--- src/rtl/register_controller_if.sv ---
// Request/command bundle between a requester and register_controller.
// The slave modport is the controller side; the master modport is the requester side.
interface register_controller_if #(
  parameter int unsigned DATA_WIDTH  = 4,
  parameter int unsigned COUNT_WIDTH = 3
);
  logic                   reqValidController;
  logic                   reqReadyController;
  logic [1:0]             reqOpController;
  logic [DATA_WIDTH-1:0]  reqDataController;
  logic [COUNT_WIDTH-1:0] reqCountController;
  logic [2:0]             comandController;
  logic [DATA_WIDTH-1:0]  dataController;
  logic                   doneController;
  logic [DATA_WIDTH-1:0]  mirrorController;

  modport slave (
    input  reqValidController, reqOpController, reqDataController, reqCountController,
    output reqReadyController, comandController, dataController, doneController,
    output mirrorController
  );

  modport master (
    output reqValidController, reqOpController, reqDataController, reqCountController,
    input  reqReadyController, comandController, dataController, doneController,
    input  mirrorController
  );
endinterface

--- src/rtl/register_controller.sv ---
// Expands clear/load/shift-by-N requests into per-cycle commands for a 4-bit register.
// Define CONTROLLER_MIRROR_EN to build a shadow copy of the register value on mirrorController.
module register_controller #(
  parameter int unsigned DATA_WIDTH  = 4,
  parameter int unsigned COUNT_WIDTH = 3
) (
  input logic                  clockController,
  input logic                  resetController,
  register_controller_if.slave bus
);

  localparam int unsigned CMD_W = 3;
  localparam int unsigned LEN_W = ($clog2(DATA_WIDTH + 1) > COUNT_WIDTH) ?
                                  $clog2(DATA_WIDTH + 1) : COUNT_WIDTH;

  localparam logic [CMD_W-1:0] CMD_HOLD = 3'b000;
  localparam logic [CMD_W-1:0] CMD_RST  = 3'b001;
  localparam logic [CMD_W-1:0] CMD_LOAD = 3'b010;
  localparam logic [CMD_W-1:0] CMD_SL   = 3'b011;
  localparam logic [CMD_W-1:0] CMD_SR   = 3'b100;

  typedef enum logic [1:0] {S_IDLE, S_ISSUE, S_SHIFT, S_DONE} state_e;

  state_e                state_q;
  logic [CMD_W-1:0]      cmd_q;
  logic [DATA_WIDTH-1:0] data_q;
  logic                  done_q;
  logic                  ready_q;
  logic [LEN_W-1:0]      cnt_q;
  logic [LEN_W-1:0]      req_len_c;
  logic [LEN_W-1:0]      shift_len_c;

  // Shifting beyond the register width has no further effect, so clamp the step count.
  always_comb begin
    req_len_c   = LEN_W'(bus.reqCountController);
    shift_len_c = (req_len_c > LEN_W'(DATA_WIDTH)) ? LEN_W'(DATA_WIDTH) : req_len_c;
  end

  always_ff @(posedge clockController) begin
    if (resetController) begin
      state_q <= S_IDLE;
      cmd_q   <= CMD_HOLD;
      data_q  <= '0;
      done_q  <= 1'b0;
      ready_q <= 1'b1;
      cnt_q   <= '0;
    end else begin
      done_q <= 1'b0;
      unique case (state_q)
        S_IDLE: begin
          if (bus.reqValidController && ready_q) begin
            ready_q <= 1'b0;
            case (bus.reqOpController)
              2'b00: begin
                cmd_q   <= CMD_RST;
                state_q <= S_ISSUE;
              end
              2'b01: begin
                cmd_q   <= CMD_LOAD;
                data_q  <= bus.reqDataController;
                state_q <= S_ISSUE;
              end
              default: begin
                if (shift_len_c == '0) begin
                  done_q  <= 1'b1;
                  state_q <= S_DONE;
                end else begin
                  cmd_q   <= bus.reqOpController[0] ? CMD_SR : CMD_SL;
                  cnt_q   <= shift_len_c;
                  state_q <= S_SHIFT;
                end
              end
            endcase
          end
        end
        S_ISSUE: begin
          cmd_q   <= CMD_HOLD;
          done_q  <= 1'b1;
          state_q <= S_DONE;
        end
        S_SHIFT: begin
          if (cnt_q == LEN_W'(1)) begin
            cmd_q   <= CMD_HOLD;
            done_q  <= 1'b1;
            state_q <= S_DONE;
          end else begin
            cnt_q <= cnt_q - LEN_W'(1);
          end
        end
        S_DONE: begin
          ready_q <= 1'b1;
          state_q <= S_IDLE;
        end
      endcase
    end
  end

  assign bus.comandController   = cmd_q;
  assign bus.dataController     = data_q;
  assign bus.doneController     = done_q;
  assign bus.reqReadyController = ready_q;

`ifdef CONTROLLER_MIRROR_EN
  logic [DATA_WIDTH-1:0] mirror_q;

  // Applies the issued command at the same edge the register samples it.
  always_ff @(posedge clockController) begin
    if (resetController) begin
      mirror_q <= '0;
    end else begin
      case (cmd_q)
        CMD_RST:  mirror_q <= '0;
        CMD_LOAD: mirror_q <= data_q;
        CMD_SL:   mirror_q <= {mirror_q[DATA_WIDTH-2:0], 1'b0};
        CMD_SR:   mirror_q <= {1'b0, mirror_q[DATA_WIDTH-1:1]};
        default:  mirror_q <= mirror_q;
      endcase
    end
  end

  assign bus.mirrorController = mirror_q;
`else
  assign bus.mirrorController = '0;
`endif

endmodule
--- src/flat_wrapper.sv ---
// flat-port wrapper written by rule: the top's interface ports become plain ports
module register_controller_flat 
#(
  parameter int unsigned DATA_WIDTH  = 4,
  parameter int unsigned COUNT_WIDTH = 3
)
  (clockController, resetController, bus_reqValidController, bus_reqOpController, bus_reqDataController, bus_reqCountController, bus_reqReadyController, bus_comandController, bus_dataController, bus_doneController, bus_mirrorController);
  register_controller_if #(.DATA_WIDTH(DATA_WIDTH), .COUNT_WIDTH(COUNT_WIDTH)) bus_i ();
  input logic clockController;
  input logic resetController;
  input wire logic [$bits(bus_i.reqValidController)-1:0] bus_reqValidController;
  input wire logic [$bits(bus_i.reqOpController)-1:0] bus_reqOpController;
  input wire logic [$bits(bus_i.reqDataController)-1:0] bus_reqDataController;
  input wire logic [$bits(bus_i.reqCountController)-1:0] bus_reqCountController;
  output wire logic [$bits(bus_i.reqReadyController)-1:0] bus_reqReadyController;
  output wire logic [$bits(bus_i.comandController)-1:0] bus_comandController;
  output wire logic [$bits(bus_i.dataController)-1:0] bus_dataController;
  output wire logic [$bits(bus_i.doneController)-1:0] bus_doneController;
  output wire logic [$bits(bus_i.mirrorController)-1:0] bus_mirrorController;
  assign bus_i.reqValidController = bus_reqValidController;
  assign bus_i.reqOpController = bus_reqOpController;
  assign bus_i.reqDataController = bus_reqDataController;
  assign bus_i.reqCountController = bus_reqCountController;
  assign bus_reqReadyController = bus_i.reqReadyController;
  assign bus_comandController = bus_i.comandController;
  assign bus_dataController = bus_i.dataController;
  assign bus_doneController = bus_i.doneController;
  assign bus_mirrorController = bus_i.mirrorController;
  register_controller #(.DATA_WIDTH(DATA_WIDTH), .COUNT_WIDTH(COUNT_WIDTH)) u_core (.clockController(clockController), .resetController(resetController), .bus(bus_i));
endmodule
--- config.mk ---
export PLATFORM = asap7
export DESIGN_NAME = register_controller_flat
export DESIGN_NICKNAME = d
export VERILOG_FILES = /design/src/rtl/register_controller_if.sv /design/src/rtl/register_controller.sv /design/src/flat_wrapper.sv
export SDC_FILE = /design/constraint.sdc
export NUM_CORES = 1
export LEC_CHECK = 0
export ABC_AREA = 1
export BUFFER_PORTS_ARGS = -buffer_cell BUFx2_ASAP7_75t_R
export CAP_MARGIN = 20
export CORE_AREA = 1 1 7.5 7.7
export CORNER = WC
export CTS_CLUSTER_DIAMETER = 10
export DETAILED_ROUTE_END_ITERATION = 10
export DIE_AREA = 0 0 8.5 8.7
export SLEW_MARGIN = 20
export SYNTH_ARGS = -nofsm -noshare
export SYNTH_HDL_FRONTEND = slang
export SYNTH_SLANG_ARGS = --single-unit
--- constraint.sdc ---
# times in ps, capacitances in fF
create_clock -name clockController -period 1020 [get_ports clockController]
set_clock_uncertainty 20 [all_clocks]
set_input_delay 102 -clock clockController [delete_from_list [all_inputs] [get_ports clockController]]
set_output_delay 102 -clock clockController [all_outputs]
set_load 0.5 [all_outputs]
==> flow_summary.json, run 1 <==
{
  "status": "finished, final reports clean",
  "rr_startpoint": "u_core.state_q[1]",
  "synth_area_um2": 13.5,
  "cp_max_fo": 4,
  "p_leak_nw": 170,
  "r2r_end": "u_core.state_q[1]",
  "clock_path_buffers": 2,
  "synth_top_area_share_pct": 30.2,
  "dr_total_vias": 906,
  "ir_drop_uv": 637,
  "ys_warn_count": 1,
  "drv_cap": 0,
  "hold_buffers": 0,
  "max_slew.worst_pin.slew_ps": 124,
  "synth_fa_ha_area_share_pct": 0,
  "rsz0062_at_grt": "false",
  "fmax_mhz": 2750,
  "whs_path_depth": 3,
  "synth_xor_area_share_pct": 3.56,
  "cts_root_buffer": "BUFx2",
  "drive_gt1_share_pct": 34.3,
  "crit_type": "flop to flop",
  "setup_violations": 0,
  "drc_errors": 0,
  "wl_m4_um": 19,
  "avgSynthCellArea_um2": 0.116,
  "fin_crit_ps": 364,
  "crit_path_end_kind": "flop",
  "report.final.hold_viol_count": 0,
  "max_slew_margin_pct": 61.4,
  "fin_crit_sh_pct": 35.7,
  "worstRegToRegCells": 5,
  "worstHoldStart": "bus_reqOpController[1]",
  "die_h_um": 8.70,
  "insertion_delay_ps": 62,
  "antenna_cells": 0,
  "required_ps": 1043,
  "ios": 25,
  "synth_comb_area_leader": "compound AO/OA/AOI/OAI gates",
  "postRouteAntennaNets": 0,
  "grt.total_usage_pct": 4.32,
  "start_kind": "flop",
  "synth-compound-area-share_pct": 28.3,
  "numCtsBuffers": 3,
  "drt_wl_total_um": 224,
  "wire_per_inst_um": 1.21,
  "fin_setup_tns_ps": 0,
  "cts.htree.levels": 1,
  "grt_pass1_wl_um": 392,
  "design.core.area_um2": 41.6,
  "fin_nets": 151,
  "worstHoldEndpoint": "u_core.state_q[1]",
  "core.rowCount": 24,
  "min_path_type": "input pin to flop",
  "rrSetupSlack_ps": 656,
  "first_pass_iters": 2,
  "yosysTopAreaCell": "DFFHQNx1",
  "postSynthCellCount": 117,
  "synth_area_leaders": "DFFHQNx1, AOI21x1, INVx1",
  "area_growth_pct": 20.4,
  "hpwlAfterDp_um": 193,
  "drv_slew": 0,
  "cts_num_sinks": 14,
  "grt_max_degree": 14,
  "cts-resized-gates": 0,
  "viasPerCell": 4.90,
  "die_w_um": 8.50,
  "wl_m2_um": 85,
  "first_global_vias": 930,
  "drt_iter0_markers": 2,
  "placement.io_buffers": 20,
  "cts_setup_buffers": 0,
  "power_density_nw_per_um2": 4240,
  "nFillCells": 226,
  "yosysUniqueCellTypes": 24,
  "synth-simple-area-share_pct": 24.4,
  "cts.clk_slew.worst_paths_ps": 37,
  "grt-ovfl-total": 0,
  "final_util_pct": 39.1,
  "cts_tree": "done",
  "critPathArrivalTime_ps": 387,
  "ys_seq_area_share_pct": 30.2,
  "start_util_pct": 32.5,
  "gp_congestion": 0.480,
  "die_area_um2": 74.0,
  "wl_m3_um": 103,
  "ys_seq_elements": 14
}
==> report_power, final <==
part	leakage, nW	internal, mW	switching (mW)
sequential	37.8	0.0196	0.00372
clock	2.83	0.00237	0.00393
combinational	129	0.0169	0.0224
==> state kept, by name (all words and copies together), names as in the netlist <==
register / cells
u_core.bus.doneController: 1
u_core.bus.comandController: 3
u_core.bus.dataController: 4
u_core.cnt_q: 3
u_core.state_q: 2
u_core.bus.reqReadyController: 1
==> per-layer routing <==
metal | share of wire [%] | track usage [%] | vias up
M7 | 0 | 0 | -
M6 | 0 | 0 | 0
M5 | 7.1 | 2.72 | 0
M4 | 8.5 | 1.98 | 14
M3 | 46 | 8.45 | 36
M2 | 38 | 8.00 | 458
M1 | - | - | 398
==> worst max-delay path by stage <==
stage	from	to	depth (start not counted)
5_1_grt	u_core.state_q[1]	u_core.state_q[1]	5
3_3_place_gp	bus_reqValidController	u_core.bus.dataController[1]	5
3_5_place_dp	bus_reqValidController	u_core.state_q[1]	7
4_1_cts	u_core.state_q[1]	u_core.state_q[1]	5
2_1_floorplan	u_core.state_q[1]	u_core.state_q[1]	5
6_report	u_core.state_q[1]	u_core.state_q[1]	5
==> logic make-up (layout without fill, tap and decap cells) <==
family / after synthesis / in the layout
XOR/XNOR: 3 / 3
flip-flops: 14 / 14
buffers and inverters: 35 / 52
AND/OR/NAND/NOR: 29 / 29
AO/OA/AOI/OAI: 35 / 35
other: 1 / 4
==> layout by cell type, fill, tap and decap left out, types with 2 or more instances in the layout <==
cell and n:
NAND2x1 8, NOR2x1 4, NOR2x2 4, NAND3x1 5, INVx2 3, AND2x2 2, DFFHQNx1 14, OAI21x1 7
AO21x1 6, BUFx2 23, INVx1 25, AOI21x1 12, TIELOx1 4, AND3x1 2, XOR2x2 2, OA21x2 9
==> synth_stat cells (all sizes together) <==
library cell and count:
INV 29, DFFHQN 14, AOI21 12, NAND2 9, OA21 9, NOR2 8
OAI21 7, AO21 6, BUF 6, NAND3 5, AND3 3, AND2 2
XOR2 2, AND4 1, AOI211 1, NOR3 1, TIELO 1, XNOR2 1
==> metrics by stage <==
| step | hold slack, ps | setup WS, ps | total power, mW | instances | area (um^2) |
|---|---|---|---|---|---|
| 2_1_floorplan | 72.2 | 672 | 0.0583 | 120 | 13.7 |
| 3_3_place_gp | 73.4 | 652 | 0.0633 | 182 | 16.1 |
| 3_5_place_dp | 74.5 | 647 | 0.0638 | 182 | 16.1 |
| 4_1_cts | 64.5 | 653 | 0.0698 | 185 | 16.3 |
| 5_1_grt | 62.9 | 642 | 0.0723 | 185 | 16.3 |
| 6_report | 65.0 | 656 | 0.0691 | 185 | 16.3 |
==> critical path: stages, from the launching register on <==
cell,delay [ps]
DFFHQNx1,120
NAND2x2,52
NOR2x2,29
AOI211x1,66
OAI21x1,36
AOI21x1,22
==> final cells by class <==
type | count | area [um^2] | share of cell area (%)
well taps | 48 | 1.40 | 8.59
clock buffers | 3 | 0.219 | 1.34
multi-input cells | 67 | 7.61 | 46.7
inverters | 29 | 1.34 | 8.24
tie cells | 4 | 0.175 | 1.07
repair buffers | 20 | 1.46 | 8.95
flip-flops and latches | 14 | 4.08 | 25.1
Note: power is estimated with default switching activity, not from simulation.
==> run 2, diff against run 1 <==
==> constraint.sdc (replaced) <==
# times in ps, capacitances in fF
create_clock -name clockController -period 335 [get_ports clockController]
set_clock_uncertainty 20 [all_clocks]
set_input_delay 33.5 -clock clockController [delete_from_list [all_inputs] [get_ports clockController]]
set_output_delay 33.5 -clock clockController [all_outputs]
set_load 0.5 [all_outputs]
==> flow_summary.json, run 2 (same netlist as run 1, synthesis figures left out) <==
{
  "power.internal_mw": 0.142,
  "power_mw": 0.243,
  "dp_cells": 190,
  "drt_wl_total_um": 239,
  "register_area_um2": 4.08,
  "p_comb_share_pct": 62.3,
  "pwr-share-clk_pct": 9.9,
  "drt_iter0_markers": 0,
  "cts.htree.levels": 1,
  "ir_drop_uv": 3050,
  "die_w_um": 8.50,
  "nFillCells": 231,
  "required_ps": 355,
  "report.final.hold_viol_count": 0,
  "drive_gt1_share_pct": 44.9,
  "largest_reg_flops": 4,
  "final_cells": 204,
  "grt-ovfl-total": 0,
  "postRouteAntennaNets": 0,
  "dr_total_vias": 1010,
  "drv_slew": 0,
  "die_h_um": 8.70,
  "grt_max_degree": 14,
  "fin_crit_sh_pct": 103,
  "gp_congestion": 0.474,
  "hpwlAfterDp_um": 197,
  "ios": 25,
  "drv_cap": 0,
  "clock_path_buffers": 2,
  "viasPerCell": 4.95,
  "numCtsBuffers": 3,
  "die_area_um2": 74.0,
  "p_leak_nw": 202,
  "cts_root_buffer": "BUFx2",
  "p_sw_share_pct": 41.5,
  "drc_errors": 0,
  "rsz0062_at_grt": "true",
  "min_path_type": "input pin to flop",
  "fin_crit_ps": 347,
  "start_kind": "flop",
  "crit_type": "flop to flop",
  "status": "finished with violations",
  "fin_nets": 169,
  "antenna_cells": 0,
  "cp_max_fo": 4,
  "critPathArrivalTime_ps": 366,
  "power_density_nw_per_um2": 13400,
  "failed_checks": "negative setup slack",
  "insertion_delay_ps": 63,
  "grt_pass1_wl_um": 391,
  "area_growth_pct": 33.7,
  "wire_per_inst_um": 1.17,
  "fin_ws_ps": -11.5,
  "grt.total_usage_pct": 4.21,
  "preCtsSetupSlack_ps": -16.9,
  "crit_path_end_kind": "flop",
  "power_frac_seq_pct": 27.8,
  "multi_input_area_um2": 7.87,
  "placement.io_buffers": 20,
  "max_slew_margin_pct": 63.6,
  "cts.clk_slew.worst_paths_ps": 41,
  "p_switching_mw": 0.101,
  "first_pass_iters": 1,
  "core.rowCount": 24,
  "cts_num_sinks": 14,
  "start_util_pct": 32.5,
  "cts_tree": "done",
  "first_global_vias": 980,
  "final_common_cell": "BUFx2",
  "design.core.area_um2": 41.6,
  "layout_common_cells": "BUFx2, INVx1, DFFHQNx1",
  "max_slew.worst_pin.slew_ps": 116,
  "setup_violations": 7,
  "fmax_mhz": 2890
}
-- run 2: power groups by stage --
stage	Sequential [mW]	Combinational [mW]	Clock, mW
after detailed placement	0.0692	0.135	0
final	0.0673	0.151	0.0241
after global placement	0.0691	0.134	0
after global routing	0.0679	0.159	0.0261
after CTS	0.0674	0.147	0.0247
after floorplan	0.0718	0.107	0
-- run 2: critical path, cell delays in order, from the launching register on --
cell	delay, ps
DFFHQNx1	100
BUFx3	45
NOR2x2	27
OA21x2	42
NOR2x2	25
NOR2x2	25
NAND2x1	18
AOI21x1	18
-- run 2: repair_timing --
item	in CTS	in global routing
pin swaps	6	4
setup endpoints to repair	11	8
endpoints found under the hold margin	5	1
setup buffers	3	1
hold buffers	5	1
gates resized for setup	3	3
-- run 2: worst paths after layout --
path / from / endpoint / slack [ps] / cells past startpoint
hold / removal: bus_reqOpController[0] / u_core.bus.comandController[0] / 6 / 4
setup / recovery: u_core.state_q[1] / u_core.cnt_q[2] / -12 / 7
hold reg to reg: u_core.bus.comandController[0] / u_core.bus.comandController[0] / 72 / 3
setup reg to reg: u_core.state_q[1] / u_core.cnt_q[2] / -12 / 7
-- run 2: area by class of cell --
| type | instances | area share (%) |
|---|---|---|
| Multi-Input combinational cell | 67 | 43.5 |
| Tap cell | 48 | 7.74 |
| Inverter | 29 | 7.49 |
| Timing Repair Buffer | 38 | 15.9 |
| Sequential cell | 14 | 22.6 |
| Tie cell | 4 | 0.967 |
| Clock buffer | 4 | 1.85 |
-- run 2: metrics by stage --
stage          hold slack [ps]  TNS [ps]  cell area [um^2]  utilization (%)
5_1_grt                   6.33      -157              18.1             43.5
3_3_place_gp              68.5     -35.5              16.8             40.2
6_report                  6.05     -68.4              18.1             43.5
2_1_floorplan             26.5     -28.7              13.7                -
3_5_place_dp              69.1     -79.3              16.8             40.2
4_1_cts                  0.151     -43.3              17.9             42.9
-- run 2: routing by layer --
layer	up-vias	GRT usage [%]	routed length, um	part of all wire, %
M1	434	-	-	-
M2	527	7.95	94	39
M3	34	8.80	115	48
M4	15	1.86	19	7.9
M5	0	1.85	10	4.2
M6	0	0	0	0
M7	-	0	0	0
==> run 3, diff against run 2 <==
--- a/config.mk
+++ b/config.mk
@@ -6,13 +6,14 @@
 export NUM_CORES = 1
 export LEC_CHECK = 0
 export ABC_AREA = 1
-export BUFFER_PORTS_ARGS = -buffer_cell BUFx2_ASAP7_75t_R
 export CAP_MARGIN = 20
 export CORE_AREA = 1 1 7.5 7.7
 export CORNER = WC
 export CTS_CLUSTER_DIAMETER = 10
 export DETAILED_ROUTE_END_ITERATION = 10
 export DIE_AREA = 0 0 8.5 8.7
+export DONT_BUFFER_PORTS = 1
+export SETUP_SLACK_MARGIN = 20.0
 export SLEW_MARGIN = 20
 export SYNTH_ARGS = -nofsm -noshare
 export SYNTH_HDL_FRONTEND = slang
==> flow_summary.json, run 3 (same netlist as run 1, synthesis figures left out) <==
{
  "power_mw": 0.237,
  "grt.total_usage_pct": 4.31,
  "first_global_vias": 951,
  "nFillCells": 223,
  "required_ps": 360,
  "p_switching_mw": 0.0994,
  "start_util_pct": 32.5,
  "fin_ws_ps": -5.20,
  "layout_common_cells": "INVx1, DFFHQNx1, AOI21x1",
  "die_area_um2": 74.0,
  "max_slew_margin_pct": 75.4,
  "first_pass_iters": 2,
  "wl_m3_um": 110,
  "cp_max_fo": 4,
  "final_common_cell": "INVx1",
  "status": "finished with violations",
  "dr_total_vias": 904,
  "fin_nets": 147,
  "pwr-share-clk_pct": 7.9,
  "drt_wl_total_um": 234,
  "die_w_um": 8.50,
  "multi_input_area_um2": 8.00,
  "wl_m4_um": 27,
  "viasPerCell": 4.99,
  "fin_crit_sh_pct": 102,
  "cts_tree": "done",
  "min_path_type": "input pin to flop",
  "power.internal_mw": 0.137,
  "crit_path_end_kind": "flop",
  "crit_slowest_cell": "DFFHQNx1",
  "grt_max_degree": 14,
  "hpwlAfterDp_um": 194,
  "register_area_um2": 4.08,
  "drive_gt1_share_pct": 36.1,
  "placement.io_buffers": 0,
  "grt_pass1_wl_um": 400,
  "fin_crit_ps": 340,
  "p_leak_nw": 176,
  "setup_violations": 6,
  "ir_drop_uv": 2350,
  "clock_path_buffers": 2,
  "cp_top_family": "flip-flops",
  "p_comb_share_pct": 63.5,
  "preCtsSetupSlack_ps": -23.1,
  "insertion_delay_ps": 61,
  "crit_path_max_incr_delay_ps": 111,
  "power_density_nw_per_um2": 14300,
  "postRouteAntennaNets": 0,
  "drc_errors": 0,
  "grt-ovfl-total": 0,
  "hold_buffers": 2,
  "post_dp_cell_area_um2": 15.6,
  "cts_root_buffer": "BUFx2",
  "core.rowCount": 24,
  "worst-path-buf-inv": 2,
  "whs_ps": -66.2,
  "gp_congestion": 0.485,
  "drv_slew": 0,
  "finalInstanceArea_um2": 16.6,
  "drt_iter0_markers": 11,
  "die_h_um": 8.70,
  "largest_reg_flops": 4,
  "cts.clk_slew.worst_paths_ps": 38,
  "report.final.hold_viol_count": 12,
  "wire_per_inst_um": 1.29,
  "max_slew.worst_pin.slew_ps": 78.8,
  "antenna_cells": 0,
  "cts.htree.levels": 1,
  "numCtsBuffers": 3,
  "start_kind": "flop",
  "drv_cap": 0,
  "failed_checks": "negative hold slack, negative setup slack",
  "critPathArrivalTime_ps": 365,
  "fmax_mhz": 2940,
  "power_frac_seq_pct": 28.6,
  "crit_type": "flop to flop",
  "path_cells": "NAND2x2 -> INVx3 -> AND2x4 -> NOR2x2 -> BUFx3 -> OAI21x1 -> AOI21x1",
  "rsz0062_at_grt": "true",
  "fin_setup_tns_ps": -22.2,
  "p_sw_share_pct": 42.0,
  "area_growth_pct": 22.6,
  "wl_m2_um": 84,
  "design.core.area_um2": 41.6,
  "ios": 25,
  "cts_num_sinks": 14
}
run 3: cell types whose count changed in the layout (fill, tap and decap cells not counted):
cell,previous run,this run
BUFx2,34,10
BUFx6f,0,1
BUFx3,7,8
NAND3x2,1,2
NAND3x1,4,3
BUFx4f,1,0
run 3: area by class of cell:
| type | count | area share, % |
|---|---|---|
| Tap cell | 48 | 8.44 |
| Tie cell | 4 | 1.05 |
| Sequential cell | 14 | 24.6 |
| Timing Repair Buffer | 16 | 8.17 |
| Inverter | 29 | 8.17 |
| Clock buffer | 3 | 1.32 |
| Multi-Input combinational cell | 67 | 48.2 |
run 3: timing repair:
action,4_1_cts,5_1_grt
pin swaps,2,5
endpoints found under the setup margin,13,13
setup buffers,2,0
resized for setup,8,0
endpoints found under the hold margin,14,12
run 3: per-stage QoR:
stage | utilization [%] | instances
floorplan | - | 120
global placement | 37.5 | 174
detailed placement | 37.5 | 174
CTS | 39.8 | 181
global route | 39.8 | 181
finish | 39.8 | 181
run 3: power groups by stage:
stage          Combinational, mW  Clock, mW  Sequential, mW
2_1_floorplan              0.107          0          0.0718
3_3_place_gp               0.132          0          0.0696
3_5_place_dp               0.134          0          0.0697
4_1_cts                    0.152     0.0191          0.0679
5_1_grt                    0.159     0.0203          0.0686
6_report                   0.151     0.0187          0.0677
run 3: path summary, 6_finish.rpt:
kind                                        from                              to  slack [ps]  cells after the start
setup / recovery               u_core.state_q[0]                 u_core.cnt_q[2]          -5                      7
hold / removal                   resetController  u_core.bus.comandController[0]         -66                      1
setup reg to reg               u_core.state_q[0]                 u_core.cnt_q[2]          -5                      7
hold reg to reg   u_core.bus.comandController[0]  u_core.bus.comandController[0]          73                      3
run 3: per-layer routing:
| layer | vias up | global-route usage, % | share of wire [%] |
|---|---|---|---|
| M5 | 0 | 1.85 | 5.1 |
| M3 | 45 | 8.50 | 47 |
| M6 | 0 | 0 | 0 |
| M7 | - | 0 | 0 |
| M1 | 388 | - | - |
| M4 | 14 | 2.10 | 12 |
| M2 | 457 | 8.60 | 36 |
